==> src/rtl/uart_frame_tx.sv <==
// 8N1 UART frame transmitter: SYNC, cmd, len_hi, len_lo, payload[0..N-1], XOR checksum.
// Payload bytes are fetched one at a time from a synchronous read port with 1-cycle latency.
module uart_frame_tx #(
  parameter int unsigned CLKS_PER_BIT = 868,
  parameter logic [7:0]  SYNC_BYTE    = 8'hA5
) (
  input  logic        clk,
  input  logic        rst_n,
  input  logic        start,
  input  logic [7:0]  cmd,
  input  logic [15:0] len,
  output logic        rd_en,
  output logic [15:0] rd_addr,
  input  logic [7:0]  rd_data,
  output logic        uart_tx,
  output logic        busy,
  output logic        done,
  output logic [3:0]  debug_state
);

  localparam int unsigned CntW = (CLKS_PER_BIT > 1) ? $clog2(CLKS_PER_BIT) : 1;
  localparam logic [CntW-1:0] CntMax = CntW'(CLKS_PER_BIT - 1);

  typedef enum logic [3:0] {
    StIdle  = 4'd0,
    StShift = 4'd1,
    StFetch = 4'd2,
    StWait  = 4'd3,
    StDone  = 4'd4
  } state_e;

  // Which byte of the frame is currently loaded in the shifter.
  typedef enum logic [2:0] {
    PhSync,
    PhCmd,
    PhLenHi,
    PhLenLo,
    PhPayload,
    PhChk
  } phase_e;

  state_e          state_q;
  phase_e          phase_q;
  logic [7:0]      cmd_q;
  logic [15:0]     len_q;
  logic [7:0]      shift_q;
  logic [7:0]      chk_q;
  logic [15:0]     idx_q;
  logic [CntW-1:0] clk_cnt_q;
  logic [3:0]      bit_idx_q;
  logic            tx_q;
  logic            busy_q;
  logic            done_q;
  logic            rd_en_q;
  logic [15:0]     rd_addr_q;

  always_ff @(posedge clk or negedge rst_n) begin
    if (!rst_n) begin
      state_q   <= StIdle;
      phase_q   <= PhSync;
      cmd_q     <= 8'h00;
      len_q     <= 16'h0000;
      shift_q   <= 8'h00;
      chk_q     <= 8'h00;
      idx_q     <= 16'h0000;
      clk_cnt_q <= '0;
      bit_idx_q <= 4'd0;
      tx_q      <= 1'b1;
      busy_q    <= 1'b0;
      done_q    <= 1'b0;
      rd_en_q   <= 1'b0;
      rd_addr_q <= 16'h0000;
    end else begin
      done_q  <= 1'b0;
      rd_en_q <= 1'b0;
      unique case (state_q)
        StIdle: begin
          if (start) begin
            cmd_q     <= cmd;
            len_q     <= len;
            shift_q   <= SYNC_BYTE;
            chk_q     <= 8'h00;
            idx_q     <= 16'h0000;
            phase_q   <= PhSync;
            clk_cnt_q <= '0;
            bit_idx_q <= 4'd0;
            tx_q      <= 1'b0;
            busy_q    <= 1'b1;
            state_q   <= StShift;
          end
        end
        StShift: begin
          if (clk_cnt_q != CntMax) begin
            clk_cnt_q <= clk_cnt_q + CntW'(1);
          end else begin
            clk_cnt_q <= '0;
            if (bit_idx_q != 4'd9) begin
              // Advance to the next bit: data LSB first, then the stop bit.
              bit_idx_q <= bit_idx_q + 4'd1;
              tx_q      <= (bit_idx_q == 4'd8) ? 1'b1 : shift_q[bit_idx_q[2:0]];
            end else begin
              bit_idx_q <= 4'd0;
              unique case (phase_q)
                PhSync: begin
                  shift_q <= cmd_q;
                  chk_q   <= chk_q ^ cmd_q;
                  phase_q <= PhCmd;
                  tx_q    <= 1'b0;
                end
                PhCmd: begin
                  shift_q <= len_q[15:8];
                  chk_q   <= chk_q ^ len_q[15:8];
                  phase_q <= PhLenHi;
                  tx_q    <= 1'b0;
                end
                PhLenHi: begin
                  shift_q <= len_q[7:0];
                  chk_q   <= chk_q ^ len_q[7:0];
                  phase_q <= PhLenLo;
                  tx_q    <= 1'b0;
                end
                PhLenLo, PhPayload: begin
                  if (idx_q == len_q) begin
                    shift_q <= chk_q;
                    phase_q <= PhChk;
                    tx_q    <= 1'b0;
                  end else begin
                    rd_en_q   <= 1'b1;
                    rd_addr_q <= idx_q;
                    phase_q   <= PhPayload;
                    state_q   <= StFetch;
                  end
                end
                PhChk: begin
                  busy_q  <= 1'b0;
                  done_q  <= 1'b1;
                  state_q <= StDone;
                end
                default: state_q <= StIdle;
              endcase
            end
          end
        end
        StFetch: state_q <= StWait;
        StWait: begin
          // Read data arrives the cycle after the strobe; start bit begins immediately.
          shift_q <= rd_data;
          chk_q   <= chk_q ^ rd_data;
          idx_q   <= idx_q + 16'd1;
          tx_q    <= 1'b0;
          state_q <= StShift;
        end
        StDone:  state_q <= StIdle;
        default: state_q <= StIdle;
      endcase
    end
  end

  assign uart_tx     = tx_q;
  assign busy        = busy_q;
  assign done        = done_q;
  assign rd_en       = rd_en_q;
  assign rd_addr     = rd_addr_q;
  assign debug_state = state_q;

endmodule

==> config.mk <==
export PLATFORM = asap7
export DESIGN_NAME = uart_frame_tx
export DESIGN_NICKNAME = d
export VERILOG_FILES = /design/src/rtl/uart_frame_tx.sv
export SDC_FILE = /design/constraint.sdc
export NUM_CORES = 1
export LEC_CHECK = 0
export BUFFER_PORTS_ARGS = -buffer_cell BUFx4_ASAP7_75t_R
export CORE_ASPECT_RATIO = 2
export CORE_MARGIN = 3
export CORE_UTILIZATION = 40
export CORNER = WC
export CTS_CLUSTER_SIZE = 25
export DETAILED_ROUTE_END_ITERATION = 6
export GPL_ROUTABILITY_DRIVEN = 0
export SETUP_SLACK_MARGIN = 2.0
export SYNTH_ARGS = -nofsm -noshare
export SYNTH_HDL_FRONTEND = slang
export SYNTH_SLANG_ARGS = --single-unit
==> constraint.sdc <==
# times in ps, capacitances in fF
create_clock -name clk -period 550 [get_ports clk]
set_clock_uncertainty 5 [all_clocks]
set_input_delay 165 -clock clk [delete_from_list [all_inputs] [get_ports clk]]
set_output_delay 165 -clock clk [all_outputs]
set_load 2 [all_outputs]
After elaboration in Yosys (flattened, before gate mapping)
Cells that the tools add are included.

$add $sub $neg: 3. Order comparisons: 1. Equal/unequal tests: 23. Mux-type cells: 55. Bitwise gates (word level): 7. Reduce and logical (&&, ||, !) cells: 18.

Operators with widths (count): $pmux 8 s3 (3); $mux 8 (7); $pmux 16 s2 (1); $pmux 8 s4 (1); $xor 8x8->8 (4); $reduce_and 5->1 (6); $mux 4 (7); $mux 1 (20); $mux 10 (2); $pmux 10 s2 (1); $add 16x1->16 const B (1); $eq 16x16->1 (1); $mux 16 (1); $pmux 4 s4 (1); $ne 4x4->1 const B (3); $pmux 3 s4 (1); $pmux 4 s3 (1); $add 10x1->10 const B (1); $ne 10x10->1 const B (1); $mux 3 (3); $eq 4x2->1 const B (2); $ne 2x2->1 const B (4); $pmux 4 s2 (1); $eq 3x2->1 const B (2); other kinds (24) (32).

Register bits after elaboration: 97. Input port bits: 35. Output and inout port bits: 24. Word-level logic and storage cells: 121.

Longest topological paths before layout
Gate-level depths: netlist of the first run.

Depth after elaboration: 6. Depth in mapped cells: 9. Depth with buffers taken out: 6.

Worst setup path before layout of the first run
OpenSTA, ideal clock, no wires.

Path kind: register to register. Start: register idx_q[2]. End: register idx_q[15]. Setup time: 35.4 ps. Arrival: 483.9 ps. Data required time: 509.6 ps. Path slack: 25.7 ps. Cell stages (with the launch flop): 7. Buffers on the path: 1. Clock period less this slack: 524.3 ps. Path through: DFFASRHQNx1 > BUFx6f > OR4x2 > OR5x2 > OR4x1 > OR4x1 > NAND2x2.

Cells in the longest elaborated chain, start to end: 2.

Ends and longest elaborated chain: from (decl) (line 48) `logic [15:0] idx_q;`; from (signal assigned) (line 149) `idx_q <= idx_q + 16'd1;`; $add 16x1->16 (line 149); $pmux 16 s2 (line 76) `unique case (state_q)`.

Every way passes these cells. A chain may end at the register's enable or synchronous reset.

Final worst setup path of the first run
Start: register idx_q[0]. End: register idx_q[14].

Same word-level chain as after synthesis.

==> flow_summary.toml, run 1 <==
[drt]
wl_um = 2150
drtIter0Drc = 78
drt-vias-per-instance = 6.58
wl_per_cell_um = 2.26
vias = 6266
dr.pass1.iters = 3
drc = 0
ant_nets = 0

[job]
cap_violations = 0

[global_routing]
grt_pass1_vias = 5979
grt_pass1_wl_um = 3310
track_usage_pct = 5.91
grt_max_degree = 54
grt-ovfl-total = 0

[synthesis]
ys.flop_type = "DFFASRHQNx1"
ys_seq_area_share_pct = 41.8
async_flop_share_pct = 100
synth.distinct_cells = 40
synth_area_um2 = 87.1
synthesis.instances = 619
syn_area_per_cell_um2 = 0.141
synthTopCellsByCount = "96 x DFFASRHQNx1, 68 x AO21x1, 60 x INVx1"
synth_area_leader_cell = "DFFASRHQNx1"
post-synth-top-count-cell = "DFFASRHQNx1"
synth_top_area_share_pct = 41.8
synth-seq-cells = 96
yosysWarningCount = 1
yosys-top-cells-area = "DFFASRHQNx1 42%, AO21x1 6.8%, OA21x2 6.3%, OR3x1 3.6%, OAI21x1 3.3%"

[power_and_ir_drop]
swShare_pct = 31.8
p_int_mw = 0.147
power_frac_seq_pct = 49.4
power_density_nw_per_um2 = 2090
clockPowerShare_pct = 44.0
ir_drop_uv = 1460
leakage_nw = 1300
combPwrFrac_pct = 6.6
p_switching_mw = 0.0693

[cells_and_area]
num_antenna_cells = 0
syn_to_final_growth_pct = 19.7
fin_area_um2 = 104
finalNetCount = 831
drive_above_1_share_pct = 32.6

[timing]
rsz0062_at_grt = "false"
timing.setup.tns_ps = 0
tightest_slew_ps = 146
hold_violations = 0
max_freq_mhz = 1930
holdWs_ps = 66.3
min_period_ps = 518
slew_viol_final = 0
relSlewSlack_pct = 54.3
finalSetupViolCount = 0
worst_slack_ps = 31.9
period_share_pct = 94.2

[critical_path]
critical_path.max_stage_delay_ps = 106
reg2reg_slack_ps = 32
reg2regPathDepth = 7
cp_num_buf_inv = 2
path_cells = "BUFx2 > OR4x2 > OR5x2 > OR4x1 > BUFx2 > OAI21x1 > OA21x2"
required_ps = 620
crit_path_start_kind = "flip-flop"
cp.arrival_ps = 588
critPathTopFamily = "simple AND/OR/NAND/NOR gates"
end_kind = "flip-flop"
path_common_cell = "BUFx2"
path_max_fanout = 8
r2r-end = "idx_q[14]"
r2r-start = "idx_q[0]"
timing.setup.critical_path_class = "reg -> reg"
cpMaxStageDelayCell = "DFFASRHQNx1"

[clocking]
cts_root_buf = "BUFx4"
clk_latency_ps = 102
cts_tree = "done"
cts_buffers = 9
clock-sinks = 96
h-tree-depth = 3
cts.repair_timing.setup_buffer_count = 0
clock_path_buffers = 2
hold_buffers = 0
clk_pin_slew_ps = 46
cts_resized = 0

[die]
core_um2 = 213
die-area_um2 = 441
pin_count = 59
rows = 76
start_util_pct = 40.9
fp.dieH_um = 26.9
die_x_um = 16.4

[placement]
portBuffers = 57
place_area_um2 = 102
dp_worst_setup_slack_ps = 42.8
detailed_place_hpwl_um = 1750

[run_status]
status = "complete, no violations"

[hold_path]
hp-class = "in -> async"
## layout by cell type (no fill, tap or decap), types with 31 or more instances in the layout
master and count:
INVx1 60, AND3x1 31, DFFASRHQNx1 96, OR3x1 36
NOR2x1 33, AO21x1 68, BUFx2 51, TIEHIx1 96
BUFx4 66, OA21x2 54
## per-layer routing
layer | part of all wire, % | GRT usage (%) | vias up | routed length (µm)
M6 | 0 | 0 | 0 | 0
M5 | 3.6 | 1.98 | 0 | 78
M1 | - | - | 2418 | -
M3 | 55 | 13.5 | 255 | 1200
M2 | 33 | 10.7 | 3552 | 716
M4 | 7.6 | 2.18 | 41 | 164
M7 | 0 | 0 | - | 0
## through the flow
stage,cells,power [mW],util [%]
after CTS,953,0.219,49.0
after global placement,937,0.125,48.1
after global routing,953,0.225,49.0
after floorplan,714,0.116,-
after detailed placement,937,0.125,48.1
final,953,0.217,49.0
## cell families (layout without fill, tap and decap cells)
logic type / count (synthesis) / in the layout / share of synthesized area, %
simple gates: 189 / 189 / 20.7
flops: 96 / 96 / 41.8
other cells: 2 / 97 / 0.100
xor+xnor: 19 / 19 / 3.50
buf+inv: 106 / 193 / 7.45
compound gates: 207 / 207 / 26.4
## power groups by stage
stage / Combinational (mW) / Sequential (mW) / Clock [mW]
final: 0.0143 / 0.108 / 0.0956
after global routing: 0.0154 / 0.107 / 0.102
after CTS: 0.0143 / 0.108 / 0.0969
after detailed placement: 0.0142 / 0.111 / 0
after global placement: 0.0141 / 0.111 / 0
after floorplan: 0.00517 / 0.111 / 0
## final cells by class
class	count	area, µm²
fillers	1209	108
multi-input cells	415	44.1
flip-flops and latches	96	36.4
repair buffers	116	10.4
well taps	152	4.43
tie cells	97	4.24
inverters	61	2.70
clock buffers	10	1.12
clock inverters	6	0.831
## flip-flops by register name (all words and copies together) (netlist names), 3 cells and up
name,cells
bit_idx_q,4
chk_q,8
clk_cnt_q,10
cmd_q,8
debug_state,3
idx_q,16
len_q,16
phase_q,3
rd_addr,16
shift_q,8
## worst max-delay path by stage
| stage | slack (ps) | depth (start not counted) | end | startpoint |
|---|---|---|---|---|
| floorplan | 26 | 6 | idx_q[15] | idx_q[2] |
| global placement | 46 | 7 | idx_q[13] | idx_q[0] |
| detailed placement | 43 | 7 | idx_q[13] | idx_q[0] |
| CTS | 32 | 7 | idx_q[14] | idx_q[0] |
| global route | 19 | 7 | shift_q[3] | debug_state[0] |
| finish | 32 | 7 | idx_q[14] | idx_q[0] |
Power figures use the tool's default switching activity.
==> run 2: changes to the inputs <==
--- a/config.mk
+++ b/config.mk
@@ -5,6 +5,7 @@
 export SDC_FILE = /design/constraint.sdc
 export NUM_CORES = 1
 export LEC_CHECK = 0
+export ABC_AREA = 1
 export BUFFER_PORTS_ARGS = -buffer_cell BUFx4_ASAP7_75t_R
 export CORE_ASPECT_RATIO = 2
 export CORE_MARGIN = 3
==> flow_summary.toml, run 2 <==
[clocking]
clk_pin_slew_ps = 41
clock-sinks = 96
h-tree-depth = 3
cts_root_buf = "BUFx4"
cts_tree = "done"
clock_path_buffers = 2
hold_buffers = 0
cts_buffers = 9
clk_latency_ps = 100

[critical_path]
reg2reg_slack_ps = 36
cp.arrival_ps = 577
crit_path_start_kind = "flip-flop"
critical_path.max_stage_delay_ps = 106
r2r-start = "debug_state[0]"
cpMaxStageDelayCell = "DFFASRHQNx1"
crit_start = "debug_state[0]"
reg2regPathDepth = 7
timing.setup.critical_path_class = "reg -> reg"
path_max_fanout = 10
end_kind = "flip-flop"
path_cells = "INVx2 > AND3x1 > OAI21x1 > NAND3x2 > BUFx2 > AOI211x1 > NOR3x1"
r2r-end = "chk_q[0]"
cp_num_buf_inv = 2
critPathTopFamily = "simple AND/OR/NAND/NOR gates"
required_ps = 614

[cells_and_area]
finalNetCount = 904
drive_above_1_share_pct = 22.0
syn_to_final_growth_pct = 17.1
mostFrequentLayoutCells = "132 x INVx1, 98 x NAND2x1, 96 x DFFASRHQNx1, 96 x TIEHIx1, 66 x BUFx4"
num_antenna_cells = 0
fillers = 1293
final_common_cell = "INVx1"

[placement]
detailed_place_hpwl_um = 1720
portBuffers = 57
dp_worst_setup_slack_ps = 16.1

[global_routing]
track_usage_pct = 5.45
grt_max_degree = 42
grt_pass1_vias = 5861
grt_pass1_wl_um = 3170
grt-ovfl-total = 0

[timing]
finalSetupViolCount = 0
period_share_pct = 93.4
rsz0062_at_grt = "false"
worst_slack_ps = 36.4
min_period_ps = 514
timing.setup.tns_ps = 0
relSlewSlack_pct = 46.9
holdWs_ps = 76.1
hold_violations = 0
max_freq_mhz = 1950
slew_viol_final = 0
tightest_slew_ps = 170

[synthesis]
post-synth-top-count-cell = "INVx1"
synth.distinct_cells = 35
syn_area_per_cell_um2 = 0.129
ys.flop_type = "DFFASRHQNx1"
synthTopCellsByCount = "133 x INVx1, 98 x NAND2x1, 96 x DFFASRHQNx1"
synth_area_leader_cell = "DFFASRHQNx1"
yosys-top-cells-area = "DFFASRHQNx1 40%, NAND2x1 9.3%, OAI21x1 7.7%, INVx1 6.3%, AND2x2 4.7%"
synthesis.instances = 712
synth_top_area_share_pct = 39.6
yosysWarningCount = 1
synth-seq-cells = 96
ys_seq_area_share_pct = 39.6
async_flop_share_pct = 100
synth_area_um2 = 92.0

[drt]
drt-vias-per-instance = 6.00
m2Wirelength_um = 681
wl_m4_um = 138
wl_um = 2060
dr.pass1.iters = 3
vias = 6179
ant_nets = 0
drc = 0
wl_per_cell_um = 2.00
drtIter0Drc = 81
wl_m3_um = 1180

[run_status]
status = "complete, no violations"

[power_and_ir_drop]
power_density_nw_per_um2 = 3370
ir_drop_uv = 1560
p_total_mw = 0.363
leakage_nw = 1140

[die]
pin_count = 59
die_x_um = 16.7
die-area_um2 = 459
rows = 78
fp.dieH_um = 27.4
start_util_pct = 40.9
core_um2 = 225

[hold_path]
hold_path_end = "rd_addr[2]"
hp-class = "reg -> reg"
worstHoldPathCells = 1
holdCritStartpoint = "rd_addr[2]"

[job]
cap_violations = 0
run 2: cell types whose count changed after synthesis, moves of 21 or more:
cell	previous run	this run
OA21x2	54	6
AND2x2	10	49
INVx1	60	133
AO21x1	68	45
OR3x1	36	15
OAI21x1	25	61
NAND2x1	20	98
run 2: cells by family (layout without fill, tap and decap cells):
family                    count (synthesis)  after routing  synth area share, %
other                                     2             97               0.0951
AOI/OAI and AO/OA                       171            171                 21.0
buffers and inverters                   171            238                 9.84
xor gates and xnor gates                 25             25                 4.36
DFF                                      96             96                 39.6
and+or+nand+nor                         247            247                 25.2
run 2: layout make-up:
| class | instances | area [µm²] | area share [%] |
|---|---|---|---|
| multi-input cells | 443 | 46.5 | 43.1 |
| flip-flops and latches | 96 | 36.4 | 33.8 |
| repair buffers | 84 | 8.00 | 7.43 |
| inverters | 138 | 6.15 | 5.71 |
| well taps | 156 | 4.55 | 4.22 |
| tie cells | 97 | 4.24 | 3.94 |
| clock buffers | 13 | 1.68 | 1.56 |
| clock inverters | 3 | 0.248 | 0.230 |
run 2: per-stage QoR:
step / instances / utilization [%] / area (µm²)
floorplan: 807 / - / 96.2
global placement: 1014 / 47.0 / 106
detailed placement: 1014 / 47.0 / 106
CTS: 1030 / 47.8 / 108
global route: 1030 / 47.8 / 108
finish: 1030 / 47.8 / 108
run 2: per-layer routing:
metal / track usage [%] / part of all wire [%]
M7: 0 / 0
M6: 0 / 0
M5: 1.77 / 3.2
M4: 1.85 / 6.7
M3: 12.8 / 57
M2: 9.74 / 33
run 2: worst max-delay path by stage:
stage / endpoint / slack (ps) / cells after the start
floorplan: rd_addr[5] / 41 / 9
detailed placement: bit_idx_q[2] / 16 / 8
CTS: debug_state[1] / 16 / 3
global placement: bit_idx_q[2] / 22 / 8
finish: chk_q[0] / 36 / 7
global route: chk_q[0] / 13 / 7
run 2: what timing repair did:
action / CTS / global route
setup endpoints to repair: 0 / 1
setup buffers: 0 / 0
resized for setup: 0 / 1
run 2: where the power goes:
part | leakage (nW) | internal, mW | total, mW | switching, mW
logic | 907 | 0.0530 | 0.114 | 0.0601
clock network | 33.8 | 0.0467 | 0.102 | 0.0550
registers | 199 | 0.132 | 0.148 | 0.0150
total | 1140 | 0.232 | 0.363 | 0.130
run 2: worst reg2reg max path, stage delays in order (launching register included):
cell and delay (ps):
DFFASRHQNx1 106, INVx2 26, AND3x1 95, OAI21x1 75, NAND3x2 63, BUFx2 62
AOI211x1 32, NOR3x1 21
